==> config.mk <==
export PLATFORM = asap7
export DESIGN_NAME = wave_freq_decoder_flat
export DESIGN_NICKNAME = d
export VERILOG_FILES = /design/src/rtl/wave_freq_decoder_if.sv /design/src/rtl/wave_freq_decoder.sv /design/src/flat_wrapper.sv
export SDC_FILE = /design/constraint.sdc
export NUM_CORES = 1
export LEC_CHECK = 0
export ABC_AREA = 1
export BUFFER_PORTS_ARGS = -buffer_cell BUFx4_ASAP7_75t_R
export CAP_MARGIN = 20
export CORE_ASPECT_RATIO = 1.75
export CORE_MARGIN = 1.5
export CORE_UTILIZATION = 45
export CORNER = WC
export DETAILED_ROUTE_END_ITERATION = 10
export PLACE_DENSITY = 0.7
export SYNTH_ARGS = -nofsm -noshare
export SYNTH_HDL_FRONTEND = slang
export SYNTH_SLANG_ARGS = --single-unit
==> constraint.sdc <==
# times in ps, capacitances in fF
create_clock -name clk -period 2050 [get_ports clk]
set_input_delay 102.5 -clock clk [delete_from_list [all_inputs] [get_ports clk]]
set_output_delay 102.5 -clock clk [all_outputs]
set_load 2 [all_outputs]
==> src/rtl/wave_freq_decoder_if.sv <==
// wave_freq_decoder_if: the incoming wave and the decoded frequency-code outputs.
// The slave side is the decoder. The master side drives the wave and observes the code.
interface wave_freq_decoder_if;
    logic       wave;
    logic [3:0] freqValue;
    logic       freq_valid;
    logic       freq_change;
    logic       no_signal;

    modport master (output wave, input freqValue, freq_valid, freq_change, no_signal);
    modport slave  (input wave, output freqValue, freq_valid, freq_change, no_signal);
endinterface

==> src/rtl/wave_freq_decoder.sv <==
// wave_freq_decoder: recovers the 4-bit frequency code of a square wave by
// measuring its rising-edge-to-rising-edge period in clk cycles.
// Optional macro WAVE_GLITCH_FILTER_EN adds a 3-sample glitch filter after
// the synchronizer. The filter adds 2 clk of edge latency and rejects pulses of 1-2 clk.
//
// state   | meaning
// IDLE    | no reference edge yet (after reset or timeout)
// MEASURE | collecting consecutive matching periods
// LOCKED  | code published, freq_valid high
module wave_freq_decoder #(
    parameter int BASE_HALF_PERIOD = 4,
    parameter int TOL              = 1,
    parameter int LOCK_COUNT       = 2,
    parameter int CNT_W            = 12
) (
    input logic                clk,
    input logic                reset,
    wave_freq_decoder_if.slave bus
);
    localparam logic [CNT_W-1:0] TIMEOUT = CNT_W'(2*BASE_HALF_PERIOD*16 + 4*BASE_HALF_PERIOD);
    localparam logic [3:0]       LOCK_N  = 4'(LOCK_COUNT);

    typedef enum logic [1:0] {IDLE, MEASURE, LOCKED} state_t;
    state_t state, state_nx;

    logic             sync1, sync2, rise, timeout;
    logic [CNT_W-1:0] cnt;
    logic             hit;
    logic [3:0]       code;
    logic [3:0]       cand, cand_d, mcnt, mcnt_d, mcnt_up, freq_code, code_d;
    logic             valid, valid_d, change, change_d, nosig, nosig_d, published, pub_d;
    logic             lock_now;

    // Two-flop synchronizer for the asynchronous wave input
    always_ff @(posedge clk or posedge reset) begin
        if (reset) begin
            sync1 <= 1'b0;
            sync2 <= 1'b0;
        end else begin
            sync1 <= bus.wave;
            sync2 <= sync1;
        end
    end

`ifdef WAVE_GLITCH_FILTER_EN
    logic [1:0] hist;
    logic       filt_q, filt_d;

    // Keep the last two synced samples and the filtered level
    always_ff @(posedge clk or posedge reset) begin
        if (reset) begin
            hist   <= 2'b00;
            filt_q <= 1'b0;
        end else begin
            hist   <= {hist[0], sync2};
            filt_q <= filt_d;
        end
    end

    // Filtered level follows the input only after three equal samples
    always_comb begin
        filt_d = filt_q;
        if (sync2 == hist[0] && sync2 == hist[1]) filt_d = sync2;
    end

    assign rise = filt_d & ~filt_q;
`else
    logic sync_prev;

    // Previous synced level for rising-edge detection
    always_ff @(posedge clk or posedge reset) begin
        if (reset) sync_prev <= 1'b0;
        else       sync_prev <= sync2;
    end

    assign rise = sync2 & ~sync_prev;
`endif

    // Period counter: restarts at 1 on each edge and saturates at the timeout
    always_ff @(posedge clk or posedge reset) begin
        if (reset)                cnt <= '0;
        else if (rise)            cnt <= CNT_W'(1);
        else if (cnt < TIMEOUT)   cnt <= cnt + CNT_W'(1);
    end

    // A rising edge in the same cycle takes priority over the timeout
    assign timeout = !rise && (cnt == TIMEOUT);

    // Classify the measured period; iterate downwards so the lowest code wins
    always_comb begin
        logic [CNT_W-1:0] p, diff;
        hit  = 1'b0;
        code = 4'd0;
        p    = '0;
        diff = '0;
        for (int c = 15; c >= 0; c--) begin
            p    = CNT_W'(2*BASE_HALF_PERIOD*(c+1));
            diff = (cnt >= p) ? cnt - p : p - cnt;
            if (diff <= CNT_W'(TOL)) begin
                hit  = 1'b1;
                code = 4'(c);
            end
        end
    end

    assign mcnt_up  = (code == cand) ? mcnt + 4'd1 : 4'd1;
    assign lock_now = hit && (mcnt_up == LOCK_N);

    // State register
    always_ff @(posedge clk or posedge reset) begin
        if (reset) state <= IDLE;
        else       state <= state_nx;
    end

    // Next-state logic
    always_comb begin
        state_nx = state;
        if (rise) begin
            case (state)
                IDLE:    state_nx = MEASURE;
                MEASURE: if (lock_now) state_nx = LOCKED;
                LOCKED:  if (!(hit && code == freq_code)) state_nx = MEASURE;
                default: state_nx = IDLE;
            endcase
        end else if (timeout) begin
            state_nx = IDLE;
        end
    end

    // Next values of the match tracker and the published outputs
    always_comb begin
        cand_d   = cand;
        mcnt_d   = mcnt;
        code_d   = freq_code;
        valid_d  = valid;
        change_d = 1'b0;
        nosig_d  = nosig;
        pub_d    = published;
        if (rise) begin
            nosig_d = 1'b0;
            case (state)
                IDLE: mcnt_d = 4'd0;
                MEASURE: begin
                    if (hit) begin
                        cand_d = code;
                        mcnt_d = mcnt_up;
                    end else begin
                        mcnt_d = 4'd0;
                    end
                    if (lock_now) begin
                        code_d   = code;
                        valid_d  = 1'b1;
                        change_d = !published || (code != freq_code);
                        pub_d    = 1'b1;
                    end
                end
                LOCKED: begin
                    if (!(hit && code == freq_code)) begin
                        valid_d = 1'b0;
                        if (hit) begin
                            cand_d = code;
                            mcnt_d = 4'd1;
                        end else begin
                            mcnt_d = 4'd0;
                        end
                    end
                end
                default: mcnt_d = 4'd0;
            endcase
        end else if (timeout) begin
            nosig_d = 1'b1;
            valid_d = 1'b0;
            mcnt_d  = 4'd0;
            pub_d   = 1'b0;
        end
    end

    // Register tracker state and outputs
    always_ff @(posedge clk or posedge reset) begin
        if (reset) begin
            cand      <= 4'd0;
            mcnt      <= 4'd0;
            freq_code <= 4'd0;
            valid     <= 1'b0;
            change    <= 1'b0;
            nosig     <= 1'b0;
            published <= 1'b0;
        end else begin
            cand      <= cand_d;
            mcnt      <= mcnt_d;
            freq_code <= code_d;
            valid     <= valid_d;
            change    <= change_d;
            nosig     <= nosig_d;
            published <= pub_d;
        end
    end

    assign bus.freqValue   = freq_code;
    assign bus.freq_valid  = valid;
    assign bus.freq_change = change;
    assign bus.no_signal   = nosig;
endmodule

==> src/flat_wrapper.sv <==
// flat-port wrapper written by rule: the top's interface ports become plain ports
module wave_freq_decoder_flat 
#(
    parameter int BASE_HALF_PERIOD = 4,
    parameter int TOL              = 1,
    parameter int LOCK_COUNT       = 2,
    parameter int CNT_W            = 12
)
  (clk, reset, bus_wave, bus_freqValue, bus_freq_valid, bus_freq_change, bus_no_signal);
  wave_freq_decoder_if bus_i ();
  input logic clk;
  input logic reset;
  input wire logic [$bits(bus_i.wave)-1:0] bus_wave;
  output wire logic [$bits(bus_i.freqValue)-1:0] bus_freqValue;
  output wire logic [$bits(bus_i.freq_valid)-1:0] bus_freq_valid;
  output wire logic [$bits(bus_i.freq_change)-1:0] bus_freq_change;
  output wire logic [$bits(bus_i.no_signal)-1:0] bus_no_signal;
  assign bus_i.wave = bus_wave;
  assign bus_freqValue = bus_i.freqValue;
  assign bus_freq_valid = bus_i.freq_valid;
  assign bus_freq_change = bus_i.freq_change;
  assign bus_no_signal = bus_i.no_signal;
  wave_freq_decoder #(.BASE_HALF_PERIOD(BASE_HALF_PERIOD), .TOL(TOL), .LOCK_COUNT(LOCK_COUNT), .CNT_W(CNT_W)) u_core (.clk(clk), .reset(reset), .bus(bus_i));
endmodule
==> run metrics, run 1 <==
Fin Clk Skew 6.344 ps; height of the die 19.43 um; kind of critical path register to register; die extent in x 12.39 um; relative slew slack 19.54%; layer with the highest usage M3; area of the core 151.3 um^2; Ports 10; share of post-route cells with drive strength above 1 15.54%; post-CTS setup buffers 0; post-route ant nets 0; most frequent standard cell in the layout excluding fill and tap cells NOR2x1; sw frac 54.20%; hold-fix buffer count after cts 0; total power divided by cell area 960.9 nW/um^2; status finished clean; ant diodes 0; routed via count 5,441; iteration count of the initial detailed-routing pass 3; most instantiated flip-flop cell in the synthesis netlist DFFASRHQNx1; final setup fails 0; Slew @ Worst Pin 257.5 ps; fmax 1009 MHz; clock transition at the registers of the reported paths 35 ps; M3 Resource Use GR 22.58%; Synth async-reset ratio 100.0%; total wire length after detailed routing 1841 um; Worst EP required 2101 ps; max-slew violation count 0; final total negative setup slack 0 ps; flop and latch count out of synthesis 33; Syn Std Cell Area 69.42 um^2; input/output buffers 9; number of clock sinks 33; CTS tree done; standby leakage power 909.4 nW; part of the power in registers 21.4%; clock network fraction of design power 15.0%; worst voltage drop across the vdd grid 0.0004074 V; final hold violations 0; Final nets 653; RSZ-0062 raised after global routing no; iteration-0 DRC count of the detailed router 66; initial core utilization 45.87%; Comb pwr share 63.6%; via count of the first global-routing pass 5,061; Final Cycle Share 48.33%; proportion of synthesized chip area in sequential cells 18.02%; number of DRC violations after detailed routing 0; design internal power 0.00003177 W; largest fanout on the critical path 14; clock insertion delay at the later pin of the skew report 83 ps; clock root buffer BUFx4; Final Util 49.07%; via-per-instance ratio 7.066; Maximum Capacitance Violations 0; net switching power 0.00003867 W; gate count after technology mapping 619; gr ovfl total 0; signed area change from the synthesized netlist to the final layout 6.974%; top library cells by usage in the layout, fill and taps aside NOR2x1, NAND2x1, INVx1; unique cell type count in the Yosys netlist 36; crit path launch type register; global-route usage over all layers 9.283%; crit path capture type register; fin crit period 990.7 ps; number of buffers on the longest clock path 2; Post-Route Hold Slack 29.77 ps; global-route wire length before repair 2766 um; detailed-placement wirelength estimate 1547 um; GR Util M2 15.34%; maximum number of pins on one net before global-route repair 34; total number of yosys warnings 1; weighted congestion reported at the end of routability-driven placement 0.6338; Num CTS Buffers 5; crit path DAT 1041 ps; number of placement rows 60; routed len/inst 2.391 um; global-route M4 utilization 1.190%; total number of H-tree levels 2; Die ar. 240.7 um^2; number of gates resized after cts 0; Tightest Hold Check Type input pin to register; Syn Area/Cell 0.1121 um^2
==> worst max-delay path, cell delays in order (launching register included) <==
cell	delay (ps)
DFFASRHQNx1	189
NAND3x1	132
NOR2x1	129
NAND2x1	76
OAI21x1	34
NAND3x1	40
NAND2x1	20
INVx1	21
AND2x2	33
NAND2x1	22
NOR2x1	36
NAND2x1	35
AND2x2	47
NAND2x2	24
NOR2x2	39
INVx4	32
NAND2x1	21
OAI21x1	14
==> through the flow <==
stage | total power [W] | std cells | setup WS, ps | instance area, um^2
2_1_floorplan | 0.00005473 | 651 | 1297 | 70.82
3_3_place_gp | 0.00005967 | 763 | 1101 | 73.47
3_5_place_dp | 0.00005993 | 763 | 1089 | 73.47
4_1_cts | 0.00007044 | 770 | 1085 | 74.26
5_1_grt | 0.00007319 | 770 | 1040 | 74.26
6_report | 0.00007135 | 770 | 1059 | 74.26
==> sequential cells by signal, indices dropped and copies added (netlist names) <==
| signal | flops |
|---|---|
| u_core.bus.freqValue | 4 |
| u_core.published | 1 |
| u_core.bus.freq_change | 1 |
| u_core.sync_prev | 1 |
| u_core.bus.freq_valid | 1 |
| u_core.cnt | 12 |
| u_core.bus.no_signal | 1 |
| u_core.cand | 4 |
| u_core.sync2 | 1 |
| u_core.sync1 | 1 |
| u_core.mcnt | 4 |
| u_core.state | 2 |
==> cells in the mapped netlist, types with 2 or more instances <==
cell type / n / share of area, %
AND2x2: 20 / 2.5
DFFASRHQNx1: 33 / 18
BUFx3: 6 / 0.76
NOR2x1: 94 / 12
NAND3x2: 2 / 0.84
OAI21x1: 54 / 9.1
NAND3x1: 30 / 6.9
AOI211x1: 5 / 1.3
BUFx6f: 5 / 1.1
NOR2x2: 5 / 1.1
NAND2x1: 93 / 12
OR3x1: 5 / 0.63
BUFx2: 9 / 0.95
XOR2x2: 7 / 1.6
OA21x2: 20 / 2.9
AO32x1: 2 / 0.34
BUFx4f: 2 / 0.34
AOI21x1: 45 / 7.6
NAND2x2: 9 / 1.9
AO21x1: 31 / 3.9
NOR3x1: 15 / 3.5
AND3x1: 21 / 2.6
INVx3: 2 / 0.21
INVx2: 9 / 0.76
INVx1: 81 / 5.1
OR4x1: 2 / 0.29
OAI22x1: 3 / 0.63
==> metal layers <==
| metal | vias to the layer above | routed length (um) |
|---|---|---|
| M7 | - | 0 |
| M6 | 0 | 0 |
| M5 | 0 | 165 |
| M4 | 104 | 122 |
| M3 | 351 | 1070 |
| M2 | 2962 | 483 |
| M1 | 2024 | - |
==> worst paths after layout <==
| check | depth (start not counted) | to | slack (ps) | startpoint |
|---|---|---|---|---|
| worst max-delay path | 17 | u_core.bus.freqValue[2]$_DFFE_PP0P_ | 1059 | u_core.cnt[8]$_DFFE_PP0P_ |
| worst min-delay path | 1 | u_core.sync1$_DFF_PP0_ | 30 | bus_wave |
| worst max register to register | 17 | u_core.bus.freqValue[2]$_DFFE_PP0P_ | 1059 | u_core.cnt[8]$_DFFE_PP0P_ |
| worst min register to register | 1 | u_core.sync2$_DFF_PP0_ | 69 | u_core.sync1$_DFF_PP0_ |
| max in group asynchronous | 2 | u_core.bus.freq_change$_DFF_PP0_ | 1916 | reset |
| min in group asynchronous | 2 | u_core.sync1$_DFF_PP0_ | 85 | reset |
==> cell families after synthesis <==
group           Yosys count  share of synthesized area, %
compound gates          162                         26.09
xor+xnor                  8                         1.848
buf+inv                 115                         9.284
flops                    33                         18.02
other cells               1                       0.06301
simple gates            300                         44.70
==> layout make-up <==
cell class | instances | area (um^2)
repair buffers | 14 | 1.283
clock inverters | 1 | 0.07290
flip-flops and latches | 33 | 12.51
well taps | 120 | 3.499
fillers | 835 | 77.08
clock buffers | 6 | 0.7144
tie cells | 33 | 1.443
inverters | 93 | 4.316
multi-input cells | 470 | 50.42
==> power by group through the flow <==
stage	registers [W]	clock network, W	logic [W]
after floorplan	0.0000130	0	0.0000417
after global placement	0.0000155	0	0.0000442
after detailed placement	0.0000155	0	0.0000444
after CTS	0.0000152	0.0000107	0.0000445
after global routing	0.0000154	0.0000111	0.0000467
final	0.0000153	0.0000107	0.0000454
Power figures use the tool's default switching activity.
==> run 2, diff against run 1 <==
--- a/config.mk
+++ b/config.mk
@@ -5,7 +5,7 @@
 export SDC_FILE = /design/constraint.sdc
 export NUM_CORES = 1
 export LEC_CHECK = 0
-export ABC_AREA = 1
+export ABC_AREA = 0
 export BUFFER_PORTS_ARGS = -buffer_cell BUFx4_ASAP7_75t_R
 export CAP_MARGIN = 20
 export CORE_ASPECT_RATIO = 1.75
@@ -13,7 +13,7 @@
 export CORE_UTILIZATION = 45
 export CORNER = WC
 export DETAILED_ROUTE_END_ITERATION = 10
-export PLACE_DENSITY = 0.7
+export PLACE_DENSITY = 0.72
 export SYNTH_ARGS = -nofsm -noshare
 export SYNTH_HDL_FRONTEND = slang
 export SYNTH_SLANG_ARGS = --single-unit
==> constraint.sdc (replaced) <==
# times in ps, capacitances in fF
create_clock -name clk -period 910 [get_ports clk]
set_input_delay 45.5 -clock clk [delete_from_list [all_inputs] [get_ports clk]]
set_output_delay 45.5 -clock clk [all_outputs]
set_load 2 [all_outputs]
==> run metrics, run 2 <==
status finished clean; ant diodes 0; number of buffers and inverters on the critical path 1; height of the die 18.90 um; unique cell type count in the Yosys netlist 44; number of buffers on the longest clock path 2; top library cells by usage in the layout, fill and taps aside NAND2x1, AO21x1, AND2x2; CTS tree done; Maximum Capacitance Violations 0; register ranked first by flip-flop count u_core.cnt; worst voltage drop across the vdd grid 0.0008708 V; synthesized-area fraction occupied by adder cells 0%; via-per-instance ratio 8.477; initial core utilization 45.78%; final setup fails 0; fill cell instance count of the final layout 717; number of gates resized after cts 0; Die ar. 228.5 um^2; top cell type by total area after synthesis DFFASRHQNx1; Final Cycle Share 91.81%; most instantiated cells after synthesis AO21x1, NAND2x1, AND2x2; delay of the slowest critical-path stage 148 ps; max-slew violation count 0; number of flip-flops under the largest register name 12; gr ovfl total 0; gate count after technology mapping 542; total power divided by cell area 2198 nW/um^2; iteration-0 DRC count of the detailed router 177; Tightest Hold Check Type input pin to register; global-route usage over all layers 9.209%; top area cells in the synthesized netlist DFFASRHQNx1, AO21x1, NAND2x1; total number of H-tree levels 2; die extent in x 12.09 um; Compound-Gate Fraction of Synth Area 30.64%; final hold violations 0; Num CTS Buffers 5; kind of cell with the highest combined delay on the critical path compound AO/OA/AOI/OAI gates; clock insertion delay at the later pin of the skew report 83 ps; Syn Std Cell Area 65.04 um^2; clock transition at the registers of the reported paths 35 ps; most instantiated flip-flop cell in the synthesis netlist DFFASRHQNx1; proportion of synthesized chip area in sequential cells 19.23%; Inst Count DP 671; area share of and/or/nand/nor cells after synthesis 37.55%; Syn Area/Cell 0.1200 um^2; Fin Clk Skew 5.266 ps; flop and latch count out of synthesis 33; standby leakage power 898.1 nW; post-route ant nets 0; iteration count of the initial detailed-routing pass 4; number of DRC violations after detailed routing 0; area of the core 142.1 um^2; detailed-placement wirelength estimate 1461 um; fin crit period 835.4 ps; total number of yosys warnings 1; routed len/inst 2.640 um; Post-Route Hold Slack 23.45 ps; clock root buffer BUFx4; Final Util 48.36%; signed area change from the synthesized netlist to the final layout 5.627%; largest fanout on the critical path 12; crit path DAT 891 ps; final standard cell count with taps included and fillers excluded 681; RSZ-0062 raised after global routing no; global-route wire length before repair 2706 um; combinational family with the most area after synthesis simple AND/OR/NAND/NOR gates; final total negative setup slack 0 ps; input/output buffers 9; routed via count 5,773; crit path capture type register; most numerous cell on the critical path AOI211x1; number of clock sinks 33; kind of critical path register to register; fraction of synthesized cell area in xor and xnor cells 2.735%; total wire length after detailed routing 1798 um; via count of the first global-routing pass 5,153; relative slew slack 31.49%; post-layout power 0.0001510 W; Final nets 567; Slew @ Worst Pin 219.2 ps; crit path launch type register; post-synth top area share 19.23%; fmax 1197 MHz; number of placement rows 58; series of cell instances along the critical path BUFx2 > NAND2x1 > OA211x2 > OR4x1 > AOI221x1 > AOI211x1 > AO21x1 > AOI211x1 > AND4x1 > AO221x1 > AO32x1; crit path max-delay cell type DFFASRHQNx1; Worst EP required 965 ps; share of post-route cells with drive strength above 1 29.56%; maximum number of pins on one net before global-route repair 34; weighted congestion reported at the end of routability-driven placement 0.6260; Synth async-reset ratio 100.0%; Ports 10
==> run 2: repair_timing <==
action,CTS,global route
setup buffers,0,0
hold endpoints to repair,1,0
hold buffers,2,0
==> run 2: final cells by class <==
type | instances | area, um^2 | area share [%]
Multi-Input combinational cell | 424 | 46.13 | 67.15
Clock inverter | 2 | 0.1604 | 0.2334
Clock buffer | 6 | 0.6853 | 0.9975
Timing Repair Buffer | 32 | 2.814 | 4.096
Tap cell | 116 | 3.383 | 4.924
Sequential cell | 33 | 12.51 | 18.21
Inverter | 35 | 1.575 | 2.292
Tie cell | 33 | 1.443 | 2.101
==> run 2: final timing paths <==
check	start	end	slack, ps	depth (start not counted)
max in group asynchronous	reset	u_core.bus.freqValue[3]$_DFFE_PP0P_	836	2
setup / recovery	u_core.cnt[7]$_DFFE_PP0P_	u_core.bus.freq_valid$_DFFE_PP0P_	75	11
setup reg to reg	u_core.cnt[7]$_DFFE_PP0P_	u_core.bus.freq_valid$_DFFE_PP0P_	75	11
hold reg to reg	u_core.sync1$_DFF_PP0_	u_core.sync2$_DFF_PP0_	69	1
hold / removal	bus_wave	u_core.sync1$_DFF_PP0_	23	3
min in group asynchronous	reset	u_core.sync2$_DFF_PP0_	25	2
==> run 2: metal layers <==
metal	up-vias	global-route usage, %	wire [um]
M7	-	0	0
M6	0	0	0
M5	0	4.843	144
M4	115	1.308	141
M3	506	22.57	1034
M2	3138	15.29	477
M1	2014	-	-
==> run 2: report_power, final <==
part / total (W) / switching, W / internal [W]
Clock: 0.0000242 / 0.0000128 / 0.0000114
Combinational: 0.0000945 / 0.0000531 / 0.0000406
Sequential: 0.0000323 / 0.00000423 / 0.0000280
Total: 0.000151 / 0.0000701 / 0.0000800
==> run 2: worst register-to-register path: stages, from the launching register on <==
cell         delay (ps)
DFFASRHQNx1         148
BUFx2                89
NAND2x1              55
OA211x2              61
OR4x1                62
AOI221x1             52
AOI211x1             65
AO21x1               52
AOI211x1             32
AND4x1               99
AO221x1              56
AO32x1               38
==> run 2: cell families after synthesis <==
logic type | Yosys count
AO/OA/AOI/OAI | 163
XOR/XNOR | 11
buffers and inverters | 84
flip-flops | 33
other | 1
AND/OR/NAND/NOR | 250
==> run 2: stage by stage <==
step / area [um^2] / worst slack [ps]
after floorplan: 66.44 / 183.1
after global placement: 67.71 / 111.1
after detailed placement: 67.71 / 94.83
after CTS: 68.70 / 92.02
after global routing: 68.70 / 62.83
final: 68.70 / 74.57
